$ cat config.mk
export PLATFORM = ihp-sg13g2
export DESIGN_NAME = lab_two_sweep_ctrl
export DESIGN_NICKNAME = d
export VERILOG_FILES = /design/src/rtl/lab_two_sweep_ctrl.sv
export SDC_FILE = /design/constraint.sdc
export NUM_CORES = 1
export LEC_CHECK = 0
export ABC_AREA = 1
export BUFFER_PORTS_ARGS = -buffer_cell sg13g2_buf_2
export CORE_MARGIN = 25
export CORE_UTILIZATION = 52
export DETAILED_ROUTE_END_ITERATION = 7
export HOLD_SLACK_MARGIN = 0.1
export PLACE_DENSITY = 0.82
export SYNTH_ARGS = -nofsm -noshare
export SYNTH_HDL_FRONTEND = slang
export SYNTH_SLANG_ARGS = --single-unit
$ cat constraint.sdc
create_clock -name clk -period 1.9 [get_ports clk]
set_clock_uncertainty 0.15 [all_clocks]
set_input_delay 0 -clock clk [delete_from_list [all_inputs] [get_ports clk]]
set_output_delay 0 -clock clk [all_outputs]
set_load 0.05 [all_outputs]
$ cat src/rtl/lab_two_sweep_ctrl.sv
// ---------------------------------------------------------------------------
// lab_two_sweep_ctrl
//
// Purpose:
//   Drives a 4-input logic-under-test with ABCD vectors, holds each vector
//   for DWELL clocks and samples the KLMN response at dwell index SETTLE.
//   Each sample is compared with a 4-bit expected nibble taken from
//   exp_table. Mismatching vectors are counted and flagged in a mask.
//   Two run types are supported:
//     - mode=0: full sweep of vectors 0..15.
//     - mode=1: one vector taken from vec_in.
//
// Ports:
//   clk, rst_n      rising-edge clock, asynchronous active-low reset
//   start           run request, honoured only in IDLE (and only when abort=0)
//   abort           ends a run in APPLY on the next edge, without done
//   mode            0 = full sweep, 1 = single vector (latched on start)
//   vec_in[3:0]     single-mode vector (latched on start)
//   exp_table[63:0] expected KLMN, vector v uses bits [4v+3:4v]
//   klmn_in[3:0]    response of the logic under test {K,L,M,N}
//   abcd_out[3:0]   stimulus to the logic under test {A,B,C,D}
//   busy            high while in APPLY
//   done            one-cycle pulse on normal completion
//   cap_valid       one-cycle pulse qualifying cap_vec / cap_data
//   cap_vec[3:0]    vector applied when the sample was taken
//   cap_data[3:0]   sampled klmn_in
//   err_count[4:0]  mismatching vectors in the current or last run
//   fail_mask[15:0] bit v set when vector v mismatched
//   dbg_state_o     current FSM state (IDLE=0, APPLY=1, DONE=2)
//
// Handshake: start and abort are level requests sampled on every rising
// clk edge. cap_valid and done are single-cycle qualifiers with no
// back-pressure. The consumer must take cap_vec/cap_data in the cycle in
// which cap_valid is high.
// ---------------------------------------------------------------------------
module lab_two_sweep_ctrl #(
    parameter int DWELL  = 10,
    parameter int SETTLE = 2
) (
    input  logic        clk,
    input  logic        rst_n,
    input  logic        start,
    input  logic        abort,
    input  logic        mode,
    input  logic [3:0]  vec_in,
    input  logic [63:0] exp_table,
    input  logic [3:0]  klmn_in,
    output logic [3:0]  abcd_out,
    output logic        busy,
    output logic        done,
    output logic        cap_valid,
    output logic [3:0]  cap_vec,
    output logic [3:0]  cap_data,
    output logic [4:0]  err_count,
    output logic [15:0] fail_mask,
    output logic [1:0]  dbg_state_o
);

    // Dwell counter width. It covers 0..DWELL-1.
    localparam int CW = (DWELL > 1) ? $clog2(DWELL) : 1;
    localparam logic [CW-1:0] SETTLE_C = CW'(SETTLE);
    localparam logic [CW-1:0] LAST_C   = CW'(DWELL - 1);

    typedef enum logic [1:0] {
        IDLE  = 2'd0,
        APPLY = 2'd1,
        DONE  = 2'd2
    } state_t;

    state_t         state_q, state_d;
    logic [3:0]     vec_q, vec_d;
    logic [CW-1:0]  dcnt_q, dcnt_d;
    logic           mode_q, mode_d;

    logic [3:0]     abcd_q, abcd_d;
    logic           busy_q, busy_d;
    logic           done_q, done_d;
    logic           cap_valid_q, cap_valid_d;
    logic [3:0]     cap_vec_q, cap_vec_d;
    logic [3:0]     cap_data_q, cap_data_d;
    logic [4:0]     err_q, err_d;
    logic [15:0]    fail_q, fail_d;

    // Expected nibble for the vector currently applied.
    logic [3:0]     exp_nib;
    logic           sample_now;
    logic           last_dwell;
    logic           run_over;

    assign exp_nib    = exp_table[{vec_q, 2'b00} +: 4];
    assign sample_now = (dcnt_q == SETTLE_C);
    assign last_dwell = (dcnt_q == LAST_C);
    // A single-vector run ends after one dwell. A sweep ends after vector 15,
    // so the vector register never wraps.
    assign run_over   = mode_q || (vec_q == 4'd15);

    // -----------------------------------------------------------------------
    // Next-state and next-output logic
    // -----------------------------------------------------------------------
    always_comb begin
        state_d     = state_q;
        vec_d       = vec_q;
        dcnt_d      = dcnt_q;
        mode_d      = mode_q;
        cap_valid_d = 1'b0;
        cap_vec_d   = cap_vec_q;
        cap_data_d  = cap_data_q;
        err_d       = err_q;
        fail_d      = fail_q;

        unique case (state_q)
            IDLE: begin
                // start together with abort is deliberately not a request.
                if (start && !abort) begin
                    state_d = APPLY;
                    mode_d  = mode;
                    vec_d   = mode ? vec_in : 4'd0;
                    dcnt_d  = '0;
                    err_d   = 5'd0;
                    fail_d  = 16'h0000;
                end
            end

            APPLY: begin
                if (abort) begin
                    // abort beats a coincident sample. Results of the
                    // partial run stay visible.
                    state_d = IDLE;
                    vec_d   = 4'd0;
                    dcnt_d  = '0;
                end else begin
                    if (sample_now) begin
                        cap_valid_d = 1'b1;
                        cap_vec_d   = vec_q;
                        cap_data_d  = klmn_in;
                        if (klmn_in != exp_nib) begin
                            // At most 16 vectors per run, so the 5-bit
                            // count cannot overflow.
                            err_d  = err_q + 5'd1;
                            fail_d = fail_q | (16'h0001 << vec_q);
                        end
                    end

                    if (last_dwell) begin
                        dcnt_d = '0;
                        if (run_over) begin
                            state_d = DONE;
                            vec_d   = 4'd0;
                        end else begin
                            vec_d = vec_q + 4'd1;
                        end
                    end else begin
                        dcnt_d = dcnt_q + CW'(1);
                    end
                end
            end

            DONE: begin
                // This state lasts one cycle. start is not looked at here.
                state_d = IDLE;
            end

            default: begin
                state_d = IDLE;
                vec_d   = 4'd0;
                dcnt_d  = '0;
            end
        endcase

        // Outputs are derived from the next state, so the registered copies
        // line up with the state they describe.
        busy_d = (state_d == APPLY);
        done_d = (state_d == DONE);
        abcd_d = (state_d == APPLY) ? vec_d : 4'd0;
    end

    // -----------------------------------------------------------------------
    // State and output registers
    // -----------------------------------------------------------------------
    always_ff @(posedge clk or negedge rst_n) begin
        if (!rst_n) begin
            state_q     <= IDLE;
            vec_q       <= 4'd0;
            dcnt_q      <= '0;
            mode_q      <= 1'b0;
            abcd_q      <= 4'd0;
            busy_q      <= 1'b0;
            done_q      <= 1'b0;
            cap_valid_q <= 1'b0;
            cap_vec_q   <= 4'd0;
            cap_data_q  <= 4'd0;
            err_q       <= 5'd0;
            fail_q      <= 16'h0000;
        end else begin
            state_q     <= state_d;
            vec_q       <= vec_d;
            dcnt_q      <= dcnt_d;
            mode_q      <= mode_d;
            abcd_q      <= abcd_d;
            busy_q      <= busy_d;
            done_q      <= done_d;
            cap_valid_q <= cap_valid_d;
            cap_vec_q   <= cap_vec_d;
            cap_data_q  <= cap_data_d;
            err_q       <= err_d;
            fail_q      <= fail_d;
        end
    end

    assign abcd_out    = abcd_q;
    assign busy        = busy_q;
    assign done        = done_q;
    assign cap_valid   = cap_valid_q;
    assign cap_vec     = cap_vec_q;
    assign cap_data    = cap_data_q;
    assign err_count   = err_q;
    assign fail_mask   = fail_q;
    assign dbg_state_o = state_q;

    // Structural invariants of the controller.
    a_err_bound: assert property (@(posedge clk) disable iff (!rst_n)
        err_q <= 5'd16);
    a_busy_state: assert property (@(posedge clk) disable iff (!rst_n)
        busy_q == (state_q == APPLY));
    a_done_state: assert property (@(posedge clk) disable iff (!rst_n)
        done_q == (state_q == DONE));

endmodule

==> results.toml, run 1 <==
[run_status]
status = "complete, no violations"

[clock_tree]
htreeDepth = 3
cts_tree = "done"
ctsLongestPathBuffers = 2
insertion_delay_ps = 220
cts_sinks = 45
cts-root-buf = "buf_4"
cts_buffers = 9
path_clk_slew_ps = 50

[flow_run]
maxCapViolCount = 0

[floorplan]
core_area_um2 = 9954
die_y_um = 151.9
start_util = 0.5427
n_tap_cell = 0
rows = 26
die_area_um2 = 23080
num_io_pins = 115
dieWidth_um = 151.9

[grt]
grt_antenna_before_repair = 0
grt_start_max_net_pins = 9
grt_overflow = 0
gr-usage-all-layers = 0.08431
first_global_vias = 3259
grt_pass1_wl_mm = 22.36

[worst_setup_path]
crit_slowest_cell = "dfrbpq_2"
crit_top_cell = "nand2_2"
crit_required_ps = 1850
startpoint_type = "flip-flop"
slowest_delay_ps = 240
path_cells = "buf_1, nor2_2, buf_1, a21oi_1, a21oi_1, nand2_1, nand2_1, xnor2_1, nor2_2, nand2_2, nand2_2, nand2_2, buf_4, nand2_2, nand2_2"
cp-end-kind = "flip-flop"
cp.arrival_ps = 1740
crit_type = "reg -> reg"
crit_fanout = 7

[detailed_routing]
dr.pass1.iters = 4
wirelength_mm = 14.77
wl_metal2_mm = 7.547
routedWlPerCell_um = 25.42
vias = 3317
drt_first_iter_violations = 257
dr_wl_metal4_um = 848
drc = 0
wl_metal3_mm = 6.355
antenna_left = 0
routed_via_density = 5.709

[synthesis]
ys_ff_latch = 45
synthTopCellsByCount = "64 x nand2_1, 58 x nand3_1, 46 x nand2_2, 45 x dfrbpq_1, 41 x inv_1"
yosysMostFrequentCell = "nand2_1"
seq_area_frac_synth = 0.4082
synthFlopType = "dfrbpq_1"
yosysTopAreaCellShare = 0.4082
mappedNetlistArea_um2 = 5401
syn_area_per_cell_um2 = 13.11
syn-num-nets = 489
yosysWarnings = 1
netlist_instances = 412
yosysTopAreaCell = "dfrbpq_1"
synth_cell_types = 26
synthTopCellsByArea = "dfrbpq_1 41%, nand3_1 9.7%, nand2_2 9.3%, nand2_1 8.6%, a21oi_1 5.5%"

[cells_and_area]
seq_area_um2 = 2208
layout-drive-gt1-share = 0.3356
multi_input_area_um2 = 2705
nFillCells = 503
nets = 657
syn_to_final_growth_pct = 30.43
finish.instance_area_um2 = 7045
n_antenna_cell = 0

[timing]
drv_fanout = 0
max_slew_margin = 0.8724
period_needed_ps = 1787
hold_violations = 0
final-setup-viol-count = 0
fin_crit_sh = 0.9407
finalMaxSlewViolations = 0
max_clock_freq_ghz = 0.5595
tightestPinTransition_ps = 320.0
tns_ps = 0

[power]
powerDensity_nw_per_um2 = 480.2
ir_worst_vdd_mv = 6.538
leakage_nw = 224.4

[placement]
place.port_buffers = 114
finalWeightedCongestion = 0.5884
dp_hpwl_mm = 12.03
dpl_cell_area_um2 = 6532

[hold_path]
hold_path_class = "in -> reg"
==> cells by family (layout without fill, tap and decap cells) <==
logic type | after synthesis | after routing | share of synthesized area
buf+inv | 66 | 235 | 0.09171
flops | 45 | 45 | 0.4082
xor+xnor | 3 | 3 | 0.008062
simple gates | 237 | 237 | 0.3850
compound gates | 61 | 61 | 0.1071
==> power breakdown <==
group | switching, mW | internal (mW)
Clock | 0.213 | 0.179
Combinational | 0.865 | 0.458
Sequential | 0.0967 | 1.57
Total | 1.17 | 2.21
==> per-layer routing <==
layer | vias to the layer above | track usage | part of all wire
Metal2 | 1471 | 0.2152 | 0.51
Metal1 | 1710 | - | -
Metal3 | 134 | 0.1290 | 0.43
Metal4 | 2 | 0.003088 | 0.057
Metal5 | - | 0 | 0.0013
==> final timing paths <==
path,start,endpoint,slack [ps],cells past startpoint
max reg2reg,vec_q[0]$_DFF_PN0_,err_count[2]$_DFFE_PN0P_,110,15
max,vec_q[0]$_DFF_PN0_,err_count[2]$_DFFE_PN0P_,110,15
min in group asynchronous,rst_n,err_count[0]$_DFFE_PN0P_,210,2
min,start,dcnt_q[0]$_DFFE_PN0P_,120,5
max in group asynchronous,rst_n,abcd_out[2]$_DFF_PN0_,830,5
min reg2reg,cap_data[3]$_DFFE_PN0P_,cap_data[3]$_DFFE_PN0P_,150,2
==> stage by stage <==
step                setup WS (ps)  utilization  hold WS [ps]  power, mW  std cells
floorplan                   394.6            -        -52.99      2.539        412
global placement            85.45       0.6562         36.89      2.890        548
detailed placement         -18.29       0.6562         43.62      2.920        548
CTS                        0.8312       0.6978         111.7      3.353        576
global route               -11.14       0.7078         136.3      3.560        581
finish                      112.6       0.7078         122.9      3.383        581
==> critical path, delay by kind of cell (launching register included) <==
family	cells	cell delay [ps]
AO/OA/AOI/OAI	2	160
buffers and inverters	3	380
AND/OR/NAND/NOR	9	650
XOR/XNOR	1	90
flip-flops	1	240
==> cell type report <==
type	count	share of cell area
Multi-Input combinational cell	301	0.3840
Sequential cell	45	0.3134
Timing Repair Buffer	178	0.2454
Inverter	45	0.03631
Clock buffer	9	0.01854
Clock inverter	3	0.002318
==> sequential cells by signal, summed over array words and instances (netlist names) <==
name       cells
dcnt_q         4
cap_valid      1
fail_mask     16
cap_vec        4
busy           1
abcd_out       4
vec_q          4
mode_q         1
cap_data       4
done           1
err_count      5
==> layout by cell type, fill, tap and decap left out, drive strengths merged <==
cell type / count
buf: 171
nand2: 110
nand3: 58
inv: 48
dfrbpq: 45
nor2: 35
a21oi: 33
nor2b: 22
o21ai: 17
dlygate4sd3: 16
a22oi: 9
nor3: 7
xnor2: 3
a221oi: 1
nand2b: 1
a21o: 1
nor4: 1
and2: 1
and3: 1
nand4: 1
==> timing repair <==
action,CTS,global route
hold buffers,16,0
pin swaps,0,1
setup buffers,0,5
hold endpoints to repair,34,0
endpoints found under the setup margin,18,21
cloned,0,0
resized for setup,3,13
(Power assumes the default switching activity.)
==> inputs of run 2 (changes only) <==
clock period = 1.7 ns   (was 1.9 ns; I/O delays follow)
==> run 2 against run 1 <==
Effect of this change: setup slack worse by 92 ps; highest routed layer unchanged; sequential power rose by 12%; critical path depth is 6 lower; largest power group unchanged; global-route usage about the same; sequential share of layout area down 0.52 points.
==> results.toml, run 2 (synthesized netlist as in run 1, its figures left out) <==
[timing]
max_slew_margin = 0.8952
drv_fanout = 0
tightestPinTransition_ps = 262.7
finalMaxSlewViolations = 0
hold_violations = 0
final-setup-viol-count = 0
fin_crit_sh = 0.9881
tns_ps = 0
rsz0062_at_grt = "yes"
max_clock_freq_ghz = 0.5953
period_needed_ps = 1680

[clock_tree]
cts_tree = "done"
cts_sinks = 45
insertion_delay_ps = 230
htreeDepth = 3
cts-root-buf = "buf_4"
path_clk_slew_ps = 50
ctsLongestPathBuffers = 2
cts_buffers = 9

[floorplan]
n_tap_cell = 0
die_y_um = 151.9
dieWidth_um = 151.9
rows = 26
die_area_um2 = 23080
start_util = 0.5427
core_area_um2 = 9954
num_io_pins = 115

[worst_setup_path]
crit_type = "in -> reg"
cp-end-kind = "flip-flop"
r2r_end = "fail_mask[1]$_DFFE_PN0P_"
crit-reg2reg-launch = "vec_q[0]$_DFF_PN0_"
rr_worst_depth = 14
ff2ff_setup_slack_ps = 40
crit_fanout = 3
startpoint_type = "input port"
cp.arrival_ps = 1640
crit_required_ps = 1660

[placement]
dp_hpwl_mm = 11.81
dp_cells = 548
place.port_buffers = 114
finalWeightedCongestion = 0.6059

[hold_path]
worstHoldStart = "cap_vec[3]$_DFFE_PN0P_"
hold_path_class = "reg -> reg"
holdPathEnd = "cap_vec[3]$_DFFE_PN0P_"
holdPathStages = 2

[detailed_routing]
vias = 3349
dr.pass1.iters = 4
antenna_left = 0
drt_first_iter_violations = 204
routed_via_density = 5.667
routedWlPerCell_um = 24.96
wirelength_mm = 14.75
drc = 0

[power]
powerDensity_nw_per_um2 = 534.2
leakage_nw = 221.4
ir_worst_vdd_mv = 4.830
total_power_mw = 3.828

[flow_run]
maxCapViolCount = 0

[cells_and_area]
layout_common_cells = "122 x buf_2, 63 x nand2_1, 58 x nand3_1, 47 x nand2_2"
n_antenna_cell = 0
layout_commonest_cell = "buf_2"
seq_area_um2 = 2208
nets = 667
layout-drive-gt1-share = 0.3401
syn_to_final_growth_pct = 32.65
final_cells = 591
multi_input_area_um2 = 2723
largest_register_ffs = 16
nFillCells = 488

[grt]
first_global_vias = 3210
gr-usage-all-layers = 0.08435
grt_pass1_wl_mm = 22.23
grt_overflow = 0
grt_start_max_net_pins = 9
grt_antenna_before_repair = 0

[run_status]
status = "complete, no violations"
## run 2: timing repair
| item | CTS | global route |
|---|---|---|
| pin swaps | 0 | 13 |
| endpoints found under the hold margin | 32 | 0 |
| hold buffers | 15 | 0 |
| setup buffers | 0 | 16 |
| resized for setup | 3 | 19 |
| setup endpoints to repair | 21 | 23 |
## run 2: worst max path at each step
stage,start,end,slack [ps],depth (start not counted)
global route,vec_q[1]$_DFF_PN0_,fail_mask[1]$_DFFE_PN0P_,-110,16
global placement,vec_q[0]$_DFF_PN0_,fail_mask[4]$_DFFE_PN0P_,-30,13
detailed placement,vec_q[0]$_DFF_PN0_,fail_mask[6]$_DFFE_PN0P_,-60,13
finish,start,mode_q$_DFFE_PN0P_,20,9
floorplan,vec_q[0]$_DFF_PN0_,err_count[4]$_DFFE_PN0P_,190,15
CTS,vec_q[0]$_DFF_PN0_,fail_mask[1]$_DFFE_PN0P_,20,13
## run 2: cell type report
type	count	area share
Clock inverter	3	0.002279
Clock buffer	9	0.01823
Inverter	45	0.03621
Multi-Input combinational cell	301	0.3801
Timing Repair Buffer	188	0.2550
Sequential cell	45	0.3082
## run 2: critical path, cell delays in order
cell	delay, ps
dlygate4sd3_1	340
buf_2	70
nor2b_1	130
nand3_1	130
inv_1	90
nand2_1	50
dlygate4sd3_1	400
o21ai_1	50
dlygate4sd3_1	380
## run 2: routing by layer
metal / share of wire / track usage / wire length, µm
Metal2: 0.52 / 0.2127 / 7736
Metal3: 0.43 / 0.1324 / 6323
Metal4: 0.044 / 0.001351 / 651
Metal5: 0.0028 / 0 / 41
## run 2: power by group
group | internal, mW | switching [mW]
clock | 0.200 | 0.230
sequential | 1.76 | 0.115
combinational | 0.549 | 0.977
## run 2: metrics by stage
step,worst slack [ps],area (µm²),utilization,hold slack (ps)
floorplan,194.6,5401,-,-52.99
global placement,-26.66,6572,0.6602,33.30
detailed placement,-62.53,6572,0.6602,36.64
CTS,16.13,6969,0.7001,149.7
global route,-108.2,7165,0.7198,162.7
finish,20.27,7165,0.7198,146.3
